### src/rtl/dither_gen_pkg.sv
// rtl/dither_gen_pkg.sv - shared widths, mode encodings, per-LFSR default seeds and tap masks
package dither_gen_pkg;

  localparam int T_BITS  = 14;
  localparam int F_BITS  = 12;
  localparam int MAX_SRC = 6;
  localparam int SEED_W  = 25;

  typedef enum logic [1:0] {
    MODE_OFF  = 2'b00,
    MODE_RPDF = 2'b01,
    MODE_SUM  = 2'b10,
    MODE_HP   = 2'b11
  } mode_e;

  // LFSR k is 20+k bits wide; seeds and masks are right-aligned in SEED_W bits
  function automatic logic [SEED_W-1:0] default_seed(input int k);
    case (k)
      0:       return 25'h00A_BCDE;
      1:       return 25'h008_FA82;
      2:       return 25'h013_CBAF;
      3:       return 25'h03B_113F;
      4:       return 25'h051_2345;
      default: return 25'h012_882B;
    endcase
  endfunction

  function automatic logic [SEED_W-1:0] tap_mask(input int k);
    case (k)
      0:       return 25'h009_0000;
      1:       return 25'h014_0000;
      2:       return 25'h030_0000;
      3:       return 25'h042_0000;
      4:       return 25'h0E1_0000;
      default: return 25'h120_0000;
    endcase
  endfunction

endpackage

### src/rtl/dither_gen_lfsr.sv
// rtl/dither_gen_lfsr.sv - one XNOR LFSR with step, seed load and all-ones recovery
module lfsr_xnor #(
  parameter int          W     = 20,
  parameter int          SRC_W = 12,
  parameter logic [24:0] TAPS  = 25'h009_0000,
  parameter logic [24:0] SEED  = 25'h00A_BCDE
) (
  input  logic             clock,
  input  logic             reset,
  input  logic             step,
  input  logic             load,
  input  logic [W-1:0]     seed,
  output logic [SRC_W-1:0] src,
  output logic             lockup
);

  logic [W-1:0] state;
  logic [W-1:0] state_nxt;
  logic         fb;

  // All-ones is the XNOR dead state: never load it, and escape it if ever found
  always_comb begin
    fb        = ~^(state & TAPS[W-1:0]);
    state_nxt = state;
    lockup    = 1'b0;
    if (&state) begin
      state_nxt = SEED[W-1:0];
      lockup    = 1'b1;
    end else if (load) begin
      if (&seed) begin
        state_nxt = SEED[W-1:0];
        lockup    = 1'b1;
      end else begin
        state_nxt = seed;
      end
    end else if (step) begin
      state_nxt = {state[W-2:0], fb};
    end
  end

  always_ff @(posedge clock or negedge reset) begin
    if (!reset) state <= SEED[W-1:0];
    else        state <= state_nxt;
  end

  assign src = state_nxt[SRC_W-1:0];

endmodule

### src/rtl/dither_gen.sv
// rtl/dither_gen.sv - multi-LFSR dither: adder tree, two-stage pipeline, high-pass, shift and saturate
module dither_gen
  import dither_gen_pkg::*;
#(
  parameter int OUT_W = T_BITS,
  parameter int SRC_W = F_BITS,
  parameter int N_SRC = 4
) (
  input  logic             clock,
  input  logic             reset,
  input  logic             sample_i,
  input  logic [1:0]       mode_i,
  input  logic [2:0]       shift_i,
  input  logic             seed_we_i,
  input  logic [2:0]       seed_sel_i,
  input  logic [24:0]      seed_i,
  output logic [OUT_W-1:0] dith_o,
  output logic             valid_o,
  output logic             lockup_o
);

  localparam int SUM_W = SRC_W + $clog2(N_SRC) + 1;
  localparam int DW    = SUM_W + 1;
  localparam int CW    = (DW > OUT_W) ? DW : OUT_W;
  localparam logic signed [CW-1:0] SAT_MAX = CW'({1'b0, {(OUT_W-1){1'b1}}});
  localparam logic signed [CW-1:0] SAT_MIN = ~SAT_MAX;

  logic signed [SRC_W-1:0] src [N_SRC];
  logic [N_SRC-1:0]        lock_vec;

  for (genvar k = 0; k < N_SRC; k++) begin : g_lfsr
    lfsr_xnor #(
      .W     (20 + k),
      .SRC_W (SRC_W),
      .TAPS  (tap_mask(k)),
      .SEED  (default_seed(k))
    ) u_lfsr (
      .clock  (clock),
      .reset  (reset),
      .step   (sample_i),
      .load   (seed_we_i && (seed_sel_i == 3'(k))),
      .seed   (seed_i[20+k-1:0]),
      .src    (src[k]),
      .lockup (lock_vec[k])
    );
  end

  logic signed [SUM_W-1:0] sum_all, sum_c, sum_r, prev_sum;
  logic                    s1_valid;

  always_comb begin
    sum_all = '0;
    for (int k = 0; k < N_SRC; k++) sum_all = sum_all + SUM_W'(src[k]);
    case (mode_i)
      MODE_OFF:  sum_c = '0;
      MODE_RPDF: sum_c = SUM_W'(src[0]);
      default:   sum_c = sum_all;
    endcase
  end

  logic signed [DW-1:0] cur_x, prev_x, d, d_sh;
  logic signed [CW-1:0] d_w, sat;

  // One extra bit keeps sum_r - prev_sum exact before shifting and clamping
  always_comb begin
    cur_x  = DW'(sum_r);
    prev_x = (mode_i == MODE_HP) ? DW'(prev_sum) : '0;
    d      = cur_x - prev_x;
    d_sh   = d >>> shift_i;
    d_w    = CW'(d_sh);
    if (d_w > SAT_MAX)      sat = SAT_MAX;
    else if (d_w < SAT_MIN) sat = SAT_MIN;
    else                    sat = d_w;
  end

  always_ff @(posedge clock or negedge reset) begin
    if (!reset) begin
      sum_r    <= '0;
      s1_valid <= 1'b0;
      prev_sum <= '0;
      dith_o   <= '0;
      valid_o  <= 1'b0;
      lockup_o <= 1'b0;
    end else begin
      s1_valid <= sample_i;
      if (sample_i) sum_r <= sum_c;
      valid_o  <= s1_valid;
      lockup_o <= |lock_vec;
      if (s1_valid) begin
        dith_o   <= sat[OUT_W-1:0];
        prev_sum <= sum_r;
      end
    end
  end

endmodule

### config.mk
export PLATFORM = asap7
export DESIGN_NAME = dither_gen
export DESIGN_NICKNAME = d
export VERILOG_FILES = /design/src/rtl/dither_gen_pkg.sv /design/src/rtl/dither_gen_lfsr.sv /design/src/rtl/dither_gen.sv
export SDC_FILE = /design/constraint.sdc
export NUM_CORES = 1
export LEC_CHECK = 0
export BUFFER_PORTS_ARGS = -buffer_cell BUFx2_ASAP7_75t_R
export CORE_ASPECT_RATIO = 0.9
export CORE_MARGIN = 1
export CORE_UTILIZATION = 49
export CORNER = TC
export CTS_CLUSTER_SIZE = 10
export DETAILED_ROUTE_END_ITERATION = 10
export PLACE_DENSITY = 0.7
export SLEW_MARGIN = 20
export SYNTH_ARGS = -nofsm -noshare
export SYNTH_HDL_FRONTEND = slang
export SYNTH_SLANG_ARGS = --single-unit
### constraint.sdc
# times in ps, capacitances in fF
create_clock -name clock -period 1780 [get_ports clock]
set_input_delay 0 -clock clock [delete_from_list [all_inputs] [get_ports clock]]
set_output_delay 0 -clock clock [all_outputs]
set_load 1 [all_outputs]
After elaboration in Yosys (flattened, before gate mapping)
Index checks and enable logic that the tools add are counted.
{ "word_totals": {"wordCells": 81, "output_inout_bits": 16, "in_bits": 37, "reg_bits": 133} }
{ "op_classes": {"shifts": 1, "n_eq_ne": 5, "addsub": 4, "n_mux": 32, "n_reduce_logical": 23, "magnitude_cmp": 2} }
{ "op_table": {"columns": ["op", "count"], "rows": [
  ["$mux 23", 4],
  ["$mux 22", 4],
  ["$mux 21", 4],
  ["$mux 20", 4],
  ["$reduce_and 23->1", 2],
  ["$reduce_and 22->1", 2],
  ["$reduce_and 21->1", 2],
  ["$reduce_and 20->1", 2],
  ["$pmux 15 s2", 1],
  ["$mux 14", 2],
  ["$reduce_xnor 23->1", 1],
  ["$reduce_xnor 22->1", 1],
  ["$reduce_xnor 21->1", 1],
  ["$reduce_xnor 20->1", 1],
  ["$gt 16x14->1 const B", 1],
  ["$lt 16x14->1 const B", 1],
  ["$mux 16", 1],
  ["$sshr 16x3->16", 1],
  ["$sub 15x16->16", 1],
  ["$add 14x12->15", 1],
  ["$add 13x12->14", 1],
  ["$add 12x12->13", 1],
  ["$mux 1", 12],
  ["$reduce_bool 3->1", 4],
  ["8 further kinds", 12]
]} }

Logic depth before layout (Yosys ltp)
Gate-level depths: netlist of run 1.
{ "logic_depth": {"depth_word": 8, "ltp_mapped": 27, "depth_no_buf": 24} }

Modules after synthesis
A second synthesis of run 1 with hierarchy kept.
{ "unflattened": {"cells_unflattened": 1307, "area_unflattened_um2": 168.005} }
{ "by_module_without_submodules": {"columns": ["module", "n_inst", "area_each_um2", "seq_area_each_um2", "cells_per_inst"], "rows": [
  ["dither_gen", 1, 77.449, 17.059, 619],
  ["lfsr_xnor (g_lfsr[3].u_lfsr)", 1, 24.115, 8.719, 182],
  ["lfsr_xnor (g_lfsr[2].u_lfsr)", 1, 23.007, 8.340, 175],
  ["lfsr_xnor (g_lfsr[1].u_lfsr)", 1, 21.855, 7.961, 167],
  ["lfsr_xnor (g_lfsr[0].u_lfsr)", 1, 21.578, 7.582, 164]
]} }

Least setup slack after synthesis of run 1
Ideal clock, no wire load.
{ "synth_timing": {"path_type": "input to register", "from": "in mode_i[1]", "to": "reg dith_o[7]", "n_path_buf": 4, "path_stages": 27, "arrival_ps": 805.2, "slack_ps": 966.3, "required_ps": 1771.5, "path_cell_list": "BUFx6f > NAND2x1 > BUFx2 > BUFx2 > OR2x2 > FAx1 > INVx1 > FAx1 > OA211x2 > OAI21x1 > AOI221x1 > OA211x2 > OR5x1 > AO21x2 > OA21x2 > AO21x1 > AO32x1 > FAx1 > FAx1 > INVx1 > OA21x2 > OA21x2 > BUFx2 > INVx1 > AO31x2 > NAND3x1 > OA211x2"} }
{ "synth_between": {"elab_chain_len": 7, "word_cells_on_any_way": 8, "cone_classes": "add/sub (1); order compare (2); eq/ne (1); shift (1); mux (3)"} }
{ "synth_rtl": {"columns": ["item", "line_no", "rtl"], "rows": [
  ["from (decl)", "dither_gen.sv:12", "input logic [1:0] mode_i,"],
  ["$eq 2x2->1 *", "dither_gen.sv:67", "prev_x = (mode_i == MODE_HP) ? DW'(prev_sum) : '0;"],
  ["$mux 16 *", "dither_gen.sv:67", null],
  ["$sub 15x16->16 *", "dither_gen.sv:68", "d = cur_x - prev_x;"],
  ["$sshr 16x3->16 *", "dither_gen.sv:69", "d_sh = d >>> shift_i;"],
  ["$lt 16x14->1", "dither_gen.sv:72", "else if (d_w < SAT_MIN) sat = SAT_MIN;"],
  ["$mux 14", "dither_gen.sv:72", null],
  ["$mux 14 *", "dither_gen.sv:71", "if (d_w > SAT_MAX) sat = SAT_MAX;"],
  ["to (signal assigned)", "dither_gen.sv:90", "dith_o <= sat[OUT_W-1:0];"],
  ["to (decl)", "dither_gen.sv:17", "output logic [OUT_W-1:0] dith_o,"]
]} }
Mark *: on every way between the ends. The rest lies on a longest branch, timed or not.
A chain may end at the register's enable or synchronous reset.

Worst setup path in the final report of run 1
{ "layout_timing": {"from": "reg g_lfsr[1].u_lfsr.state[17]", "to": "reg sum_r[11]"} }
{ "layout_between": {"elab_chain_len": 6} }
{ "layout_rtl": {"columns": ["item", "line_no", "rtl"], "rows": [
  ["from (decl)", "dither_gen_lfsr.sv:17", "logic [W-1:0] state;"],
  ["from (signal assigned)", "dither_gen_lfsr.sv:42", "if (!reset) state <= SEED[W-1:0];"],
  ["from (signal assigned)", "dither_gen_lfsr.sv:43", "else state <= state_nxt;"],
  ["$reduce_and 21->1", "dither_gen_lfsr.sv:26", "if (&state) begin"],
  ["$mux 21", "dither_gen_lfsr.sv:26", null],
  ["net g_lfsr[1].u_lfsr.src[0]", "dither_gen_lfsr.sv:13", "output logic [SRC_W-1:0] src,"],
  ["$add 12x12->13", "dither_gen.sv:53", "for (int k = 0; k < N_SRC; k++) sum_all = sum_all + SUM_W'(src[k]);"],
  ["$add 13x12->14", "dither_gen.sv:53", null],
  ["$add 14x12->15", "dither_gen.sv:53", null],
  ["$pmux 15 s2", "dither_gen.sv:54", "case (mode_i)"],
  ["to (signal assigned)", "dither_gen.sv:86", "if (sample_i) sum_r <= sum_c;"],
  ["to (decl)", "dither_gen.sv:48", "logic signed [SUM_W-1:0] sum_all, sum_c, sum_r, prev_sum;"]
]} }
The timed path passes the listed nets, and every way through them passes these cells.

==> results.ini, run 1 <==
[status]
run_status = complete, but fails checks
violations = negative hold slack

[logic_synthesis]
ys.warnings.count = 1
synth_compound_area_share_pct = 27.4
synth_top_area_share_pct = 33.8
post_synth.cell_area_avg_um2 = 0.133
syn_inst = 1102
async_reset_ff_share_pct = 100
synth_adder_area_share_pct = 4.74
synth_comb_area_leader = compound AO/OA/AOI/OAI gates
ys_types = 43
synthXorXnorAreaFrac_pct = 4.91
synth_area_um2 = 147
synth_top_area_cell = DFFASRHQNx1
synth_seq_cells = 131
synth_seq_area_share_pct = 33.8
synthSimpleGateAreaFrac_pct = 21.2
synth_flop_cell = DFFASRHQNx1
synth.area.top_cells = DFFASRHQNx1, NAND2x1, OA211x2, OA21x2, AO21x1

[global_routing]
grt_pass1_wl_um = 5390
grt_pass1_vias = 10095
track_usage_pct = 11.3
grt_max_degree = 79
grt_overflow = 0

[floorplan]
chipHeight_um = 18.4
io_pins = 53
row_count = 60
die_w_um = 20.3
design.core.area_um2 = 295
die-area_um2 = 373
initial_core_util_pct = 49.8

[drt]
dr.first_iter.drc_count = 316
num_vias = 11562
wl_m2_um = 1310
wl_m4_um = 428
wire_per_inst_um = 2.32
dr.pass1.iters = 4
drcViolationCount = 0
wl_um = 3420
via_per_inst = 7.86
ant_nets = 0
wl_m3_um = 1630

[cells_and_area]
regArea_um2 = 49.7
multi_input_area_um2 = 85.6
final_nets = 1404
antennaDiodeCount = 0
num-fill-cells = 1596
drive_gt1_share_pct = 36.6
area_growth_pct = 14.1
final_common_cell = BUFx2
final_cell_mix = BUFx2, NAND2x1, INVx1

[timing]
period_minus_slack_ps = 890
worst_pin_slew_ps = 227
final.setup.tns_ps = 0
fin_skew_ps = 6.11
period_share_pct = 50.0
relSlewSlack_pct = 28.9
slew_viol_final = 0
hold_slack_ps = -0.0524
setup_viol = 0
hold_violations = 1
fmax_ghz = 1.12
rsz0062_at_grt = false

[cts]
clk_latency_ps = 86
root_buffer = BUFx4
post-cts-setup-buffer-count = 0
holdBufCountCts = 102
clk_path_buf_depth = 2
path_clk_slew_ps = 16
cts_tree = built
htree_levels = 4
clock-sinks = 131
cts_buffers = 17

[min_path]
min_path_type = in -> async

[pwr]
power.density_mw_per_mm2 = 3300
power_leakage_nw = 111
ir_worst_vdd_mv = 1.23

[critical_path]
critPathLaunchType = register
critPathCaptureType = register
critical_path_class = reg -> reg
critPathRequiredTime_ps = 1844
critPathMaxFanout = 23
arrival_ps = 955

[place]
gp_congestion = 0.587
numPortBuffers = 50
dp_hpwl_um = 2390

[run]
max-cap-violations = 0

-- path summary, 6_finish.rpt --
path,from,to,slack (ps),cells past startpoint
max,g_lfsr[1].u_lfsr.state[17]$_DFFE_PN0P_,sum_r[11]$_DFFE_PN0P_,890,19
min,reset,g_lfsr[1].u_lfsr.state[8]$_DFF_PN0_,-0.05,6
max reg2reg,g_lfsr[1].u_lfsr.state[17]$_DFFE_PN0P_,sum_r[11]$_DFFE_PN0P_,890,19
min reg2reg,dith_o[5]$_DFFE_PN0P_,dith_o[5]$_DFFE_PN0P_,66,1
max in group asynchronous,reset,g_lfsr[3].u_lfsr.state[20]$_DFFE_PN1P_,1646,6
min in group clock,seed_i[16],g_lfsr[3].u_lfsr.state[16]$_DFFE_PN1P_,3,6
-- logic make-up (layout without fill, tap and decap cells) --
kind of cell / Yosys count / after routing
simple gates: 338 / 338
compound gates: 337 / 337
buf+inv: 213 / 332
flops: 131 / 131
xor+xnor: 45 / 45
fa+ha+maj: 37 / 37
other cells: 1 / 131
-- flip-flops by register name, summed over array words and instances (netlist names) --
name / count
g_lfsr.u_lfsr.state: 86
sum_r: 14
lockup_o: 1
dith_o: 14
s1_valid: 1
prev_sum: 14
valid_o: 1
-- metal layers --
metal  GRT usage [%]  part of all wire (%)  vias to the layer above
M5              1.80                   1.7                        0
M6                 0                     0                        0
M2              29.1                    38                     6459
M7                 0                     0                        -
M4              3.02                    13                       73
M3              21.5                    48                      894
M1                 -                     -                     4136
-- Yosys cell counts (2+ instances only) --
master and count:
FAx1 29, AO211x2 2, OR4x1 25, OR5x1 8
OA33x2 2, AO31x2 2, NOR2x1 12, NAND3x1 4
OA22x2 5, XNOR2x2 33, AOI211x1 8, NOR3x1 5
DFFASRHQNx1 131, AND3x1 20, NAND2x1 143, OA31x2 8
OAI21x1 4, INVx1 137, XOR2x2 12, OA21x2 67
AND4x1 12, AOI221x1 9, OR2x2 16, AO221x1 29
BUFx2 75, OA211x2 74, AND2x2 65, AOI22x1 2
AOI21x1 21, AND5x1 5, AO32x1 21, AO22x1 7
AO21x1 71, OR3x1 22, MAJx2 8
-- metrics by stage --
stage | power (mW) | cells | setup slack (ps) | util [%] | instance area [µm²]
floorplan | 0.423 | 1232 | 966 | - | 153
global placement | 0.457 | 1334 | 894 | 52.6 | 155
detailed placement | 0.460 | 1334 | 893 | 52.6 | 155
CTS | 0.553 | 1468 | 902 | 56.8 | 167
global route | 0.574 | 1471 | 871 | 56.9 | 168
finish | 0.554 | 1471 | 890 | 56.9 | 168
-- worst max-delay path: stages (launching register included) --
cell         delay [ps]
DFFASRHQNx1          74
OR4x1                45
OR5x1                51
OR3x1               100
OA211x2              92
FAx1                 31
INVx1                22
FAx1                 99
AO211x2              45
FAx1                 34
INVx1                16
MAJx2                30
OA221x2              36
OA222x2              33
OA21x2               28
MAJx2                29
MAJx2                29
XNOR2x2              29
AO21x1               18
OA21x2               21
-- layout make-up --
class | count | share of cell area, %
repair buffers | 163 | 7.28
well taps | 120 | 2.09
clock buffers | 21 | 2.42
clock inverters | 11 | 0.539
multi-input cells | 757 | 51.1
tie cells | 131 | 3.42
flip-flops and latches | 131 | 29.6
inverters | 137 | 3.59
-- power breakdown --
group | internal (mW) | switching, mW | total (mW)
Combinational | 0.176 | 0.149 | 0.325
Sequential | 0.116 | 0.0253 | 0.141
Clock | 0.0495 | 0.0381 | 0.0877
Total | 0.341 | 0.212 | 0.554
(Power assumes the default switching activity.)
==> run 2, diff against run 1 <==
Settings changed: PLACE_DENSITY 0.7 to 0.73.
Clock period 1780 ps to 730 ps, I/O delays scaled along.
==> results.ini, run 2 (synthesized netlist as in run 1, its figures left out) <==
[pwr]
p_comb_share_pct = 60.5
p_sw_mw = 0.532
power.total_mw = 1.42
power.share.sequential_pct = 23.9
ir_worst_vdd_mv = 3.69
swShare_pct = 37.6
p_clk_share_pct = 15.7
power_leakage_nw = 124
power.internal_mw = 0.885
power.density_mw_per_mm2 = 8060

[floorplan]
row_count = 60
die_w_um = 20.3
initial_core_util_pct = 49.8
io_pins = 53
chipHeight_um = 18.4
die-area_um2 = 373
design.core.area_um2 = 295

[cts]
htree_levels = 4
cts_buffers = 17
clk_path_buf_depth = 2
root_buffer = BUFx4
path_clk_slew_ps = 16
clock-sinks = 131
clk_latency_ps = 85
cts_tree = built

[critical_path]
critPathRequiredTime_ps = 807
arrival_ps = 820
crit_top_cell = FAx1
critPathMaxFanout = 8
critPathCaptureType = register
path_cells = INVx1, OR3x1, FAx1, INVx1, FAx1, AO32x1, OAI21x1, BUFx3, AOI221x1, OA211x2, OR5x1, AO21x2, OA21x2, AO21x1, AO32x1, FAx1, FAx1, INVx1, OA211x2, OR2x6, AO21x1, OA22x2, OA21x2
critPathMaxStageDelay_ps = 70
critPathLaunchType = register
critical_path_class = reg -> reg
cp_slowest_cell = FAx1

[global_routing]
grt_max_degree = 78
grt_pass1_wl_um = 5600
track_usage_pct = 11.7
grt_overflow = 0
grt_pass1_vias = 10598

[cells_and_area]
largest_reg_flops = 86
utilization_pct = 59.7
layout.cells.non_filler = 1553
final_cell_mix = BUFx2, NAND2x1, INVx1
final_common_cell = BUFx2
antennaDiodeCount = 0
regMostFlops = g_lfsr.u_lfsr.state
final_nets = 1486
drive_gt1_share_pct = 40.6
area_growth_pct = 19.7

[timing]
hold_slack_ps = 3.85
relSlewSlack_pct = 28.2
setup_viol = 10
slew_viol_final = 0
period_minus_slack_ps = 743
layout_setup_ws_ps = -12.7
hold_violations = 0
worst_pin_slew_ps = 230
rsz0062_at_grt = true
fin_skew_ps = 6.23
period_share_pct = 102
fmax_ghz = 1.35

[place]
place_ws_ps = -34.2
dp_hpwl_um = 2590
gp_congestion = 0.642
numPortBuffers = 50
dp_cells = 1411

[drt]
wl_um = 3570
ant_nets = 0
drcViolationCount = 0
dr.first_iter.drc_count = 296
via_per_inst = 7.81
dr.pass1.iters = 4
wire_per_inst_um = 2.30
num_vias = 12134

[status]
violations = negative setup slack
run_status = complete, but fails checks

[min_path]
min_path_type = in -> reg

[run]
max-cap-violations = 0

==> run 2: worst max-delay path, delay by kind of cell (launching register included) <==
| family | cells | cell delay (ps) |
|---|---|---|
| fa+ha+maj | 4 | 143 |
| buf+inv | 4 | 83 |
| compound gates | 12 | 343 |
| flops | 1 | 61 |
| simple gates | 3 | 103 |
==> run 2: power by group through the flow <==
stage / combinational, mW / clock [mW] / sequential [mW]
global placement: 0.817 / 0 / 0.341
detailed placement: 0.824 / 0 / 0.341
global route: 0.894 / 0.229 / 0.342
finish: 0.857 / 0.222 / 0.338
CTS: 0.852 / 0.223 / 0.337
floorplan: 0.702 / 0 / 0.332
==> run 2: layer usage <==
layer | part of all wire [%] | track usage [%] | wire length (µm)
M7 | 0 | 0 | 0
M6 | 0 | 0 | 0
M5 | 2.2 | 2.32 | 77
M4 | 14 | 2.57 | 500
M3 | 48 | 22.5 | 1700
M2 | 36 | 29.9 | 1290
==> run 2: path summary, 6_finish.rpt <==
kind,from,end,slack (ps),cells after the start
worst max-delay path,sum_r[0]$_DFFE_PN0P_,dith_o[11]$_DFFE_PN0P_,-13,23
worst min-delay path,seed_i[0],g_lfsr[1].u_lfsr.state[0]$_DFF_PN0_,4,4
worst max register to register,sum_r[0]$_DFFE_PN0P_,dith_o[11]$_DFFE_PN0P_,-13,23
worst min register to register,dith_o[5]$_DFFE_PN0P_,dith_o[5]$_DFFE_PN0P_,68,1
max in group asynchronous,reset,g_lfsr[0].u_lfsr.state[1]$_DFF_PN1_,575,7
min in group asynchronous,reset,g_lfsr[2].u_lfsr.state[4]$_DFF_PN0_,12,7
==> run 2: cell type report <==
cell class	count	area [µm²]
tap	120	3.50
fill	1531	119
clock buffer	22	4.33
inverter	137	6.09
timing repair buffer	245	19.9
clock inverter	10	0.846
sequential	131	49.7
tie	131	5.73
multi-input combinational	757	85.8
==> run 2: per-stage QoR <==
stage	cell area, µm²	setup TNS (ps)
finish	176	-81.3
global route	176	-412
global placement	162	-206
detailed placement	162	-307
floorplan	153	-314
CTS	176	-53.5
==> run 2: repair_timing <==
| action | CTS | global route |
|---|---|---|
| endpoints found under the setup margin | 14 | 15 |
| pin swaps | 14 | 8 |
| hold buffers | 95 | 3 |
| cloned | 1 | 0 |
| endpoints found under the hold margin | 168 | 3 |
| setup buffers | 10 | 1 |
==> run 3, diff against run 2 <==
Settings changed: ABC_AREA set to 1.
==> results.ini, run 3 <==
[logic_synthesis]
synth_top_area_share_pct = 33.4
yosys-top-cells-count = INVx1, NOR2x1, DFFASRHQNx1
ys_types = 40
synth_area_um2 = 149
synth_flop_cell = DFFASRHQNx1
synth.area.top_cells = DFFASRHQNx1, NOR2x1, INVx1, NAND2x1, AOI21x1
async_reset_ff_share_pct = 100
synth_top_area_cell = DFFASRHQNx1
syn_inst = 1176
ys.warnings.count = 1
synth_seq_cells = 131
synthMostInstantiatedCell = INVx1
post_synth.cell_area_avg_um2 = 0.126
synth_seq_area_share_pct = 33.4

[timing]
worst_pin_slew_ps = 243
period_minus_slack_ps = 697
hold_violations = 1
period_share_pct = 95.5
fmax_ghz = 1.43
hold_slack_ps = -0.0118
setup_viol = 0
rsz0062_at_grt = true
relSlewSlack_pct = 24.0
fin_skew_ps = 6.52
final.setup.tns_ps = 0
slew_viol_final = 0

[global_routing]
grt_overflow = 0
track_usage_pct = 11.4
grt_max_degree = 88
grt_pass1_wl_um = 5390
grt_pass1_vias = 10381

[cts]
cts_tree = built
cts_buffers = 17
path_clk_slew_ps = 15
htree_levels = 4
root_buffer = BUFx4
clk_path_buf_depth = 2
clk_latency_ps = 86
clock-sinks = 131

[critical_path]
critPathLaunchType = register
crit_family = simple AND/OR/NAND/NOR gates
cp_slowest_cell = FAx1
crit_buf_inv = 6
critical_path_class = reg -> reg
arrival_ps = 763
critPathMaxStageDelay_ps = 72
critPathRequiredTime_ps = 796
critPathMaxFanout = 9
reg2reg_slack_ps = 33
critPathCaptureType = register

[drt]
drcViolationCount = 0
wl_m4_um = 601
wire_per_inst_um = 2.22
wl_um = 3460
wl_m2_um = 1190
wl_m3_um = 1590
dr.first_iter.drc_count = 360
via_per_inst = 7.42
dr.pass1.iters = 5
num_vias = 11545
ant_nets = 0

[floorplan]
chipHeight_um = 18.5
io_pins = 53
design.core.area_um2 = 297
row_count = 60
initial_core_util_pct = 50.1
die-area_um2 = 377
die_w_um = 20.4

[cells_and_area]
final_nets = 1491
final_common_cell = INVx1
num-fill-cells = 1551
stdcell_area_um2 = 170
drive_gt1_share_pct = 22.9
final_cell_mix = INVx1, NOR2x1, DFFASRHQNx1, TIEHIx1, BUFx2
largest_reg_flops = 86
antennaDiodeCount = 0
area_growth_pct = 14.5
regMostFlops = g_lfsr.u_lfsr.state

[min_path]
min_path_type = in -> async

[pwr]
power.density_mw_per_mm2 = 7150
ir_worst_vdd_mv = 2.93
power_leakage_nw = 109

[status]
run_status = complete, but fails checks
violations = negative hold slack

[place]
gp_congestion = 0.608
placed_cell_area_um2 = 159
numPortBuffers = 50
dp_hpwl_um = 2560

[run]
max-cap-violations = 0

[run 3: cell types whose count changed after synthesis, moves of 31 or more]
cell,previous run,this run
OA211x2,74,2
OAI21x1,4,37
OA21x2,67,36
AOI21x1,21,61
INVx1,137,203
NOR2x1,12,148
NAND2x1,143,90
[run 3: path summary, 6_finish.rpt]
kind	startpoint	to	cells past startpoint
min in group clock	seed_i[12]	g_lfsr[0].u_lfsr.state[12]$_DFFE_PN1P_	5
worst max register to register	sum_r[0]$_DFFE_PN0P_	dith_o[7]$_DFFE_PN0P_	28
max in group asynchronous	reset	g_lfsr[0].u_lfsr.state[3]$_DFF_PN1_	6
worst max-delay path	sum_r[0]$_DFFE_PN0P_	dith_o[7]$_DFFE_PN0P_	28
worst min-delay path	reset	g_lfsr[2].u_lfsr.state[21]$_DFFE_PN0P_	6
worst min register to register	dith_o[2]$_DFFE_PN0P_	dith_o[2]$_DFFE_PN0P_	1
[run 3: logic make-up after synthesis]
family	synth area share, %
compound gates	26.8
simple gates	24.2
other cells	0.0294
fa+ha+maj	4.07
buf+inv	8.92
xor+xnor	2.60
flops	33.4
[run 3: layer usage]
layer / share of wire [%] / vias up / GRT usage (%)
M1: - / 4216 / -
M4: 17 / 76 / 3.73
M3: 46 / 934 / 21.3
M5: 2.1 / 3 / 2.17
M2: 34 / 6316 / 28.7
M6: 0.029 / 0 / 0
M7: 0 / - / 0
[run 3: final cells by class]
type                    count  area [µm²]  share of cell area [%]
clock buffers              19        3.75                    2.20
repair buffers            153        11.7                    6.86
inverters                 208        9.20                    5.41
multi-input cells         783        85.7                    50.3
tie cells                 131        5.73                    3.37
flip-flops and latches    131        49.7                    29.2
well taps                 120        3.50                    2.06
clock inverters            11       0.977                   0.574
[run 3: metrics by stage]
step	utilization (%)	total power [mW]	cells	setup WS, ps
after floorplan	-	0.908	1306	32.8
after global placement	53.7	0.986	1442	23.4
after detailed placement	53.7	0.991	1442	15.5
after CTS	57.1	1.21	1548	8.19
after global routing	57.4	1.27	1556	-3.70
final	57.4	1.22	1556	32.6
[run 3: report_power, final]
part           total [mW]  internal (mW)  switching, mW  leakage [nW]
combinational       0.705          0.320          0.385          80.5
sequential          0.305          0.259         0.0461          22.1
clock               0.207          0.113         0.0937          6.73
[run 3: what timing repair did]
item,in CTS,in global routing
setup endpoints to repair,0,10
setup buffers,0,5
hold endpoints to repair,149,6
gates resized for setup,0,3
hold buffers,76,3
[run 3: worst reg2reg max path, delay by kind of cell, from the launching register on]
family / cells / stage delay (ps)
flops: 1 / 63
buf+inv: 6 / 116
fa+ha+maj: 4 / 146
compound gates: 8 / 153
simple gates: 10 / 201
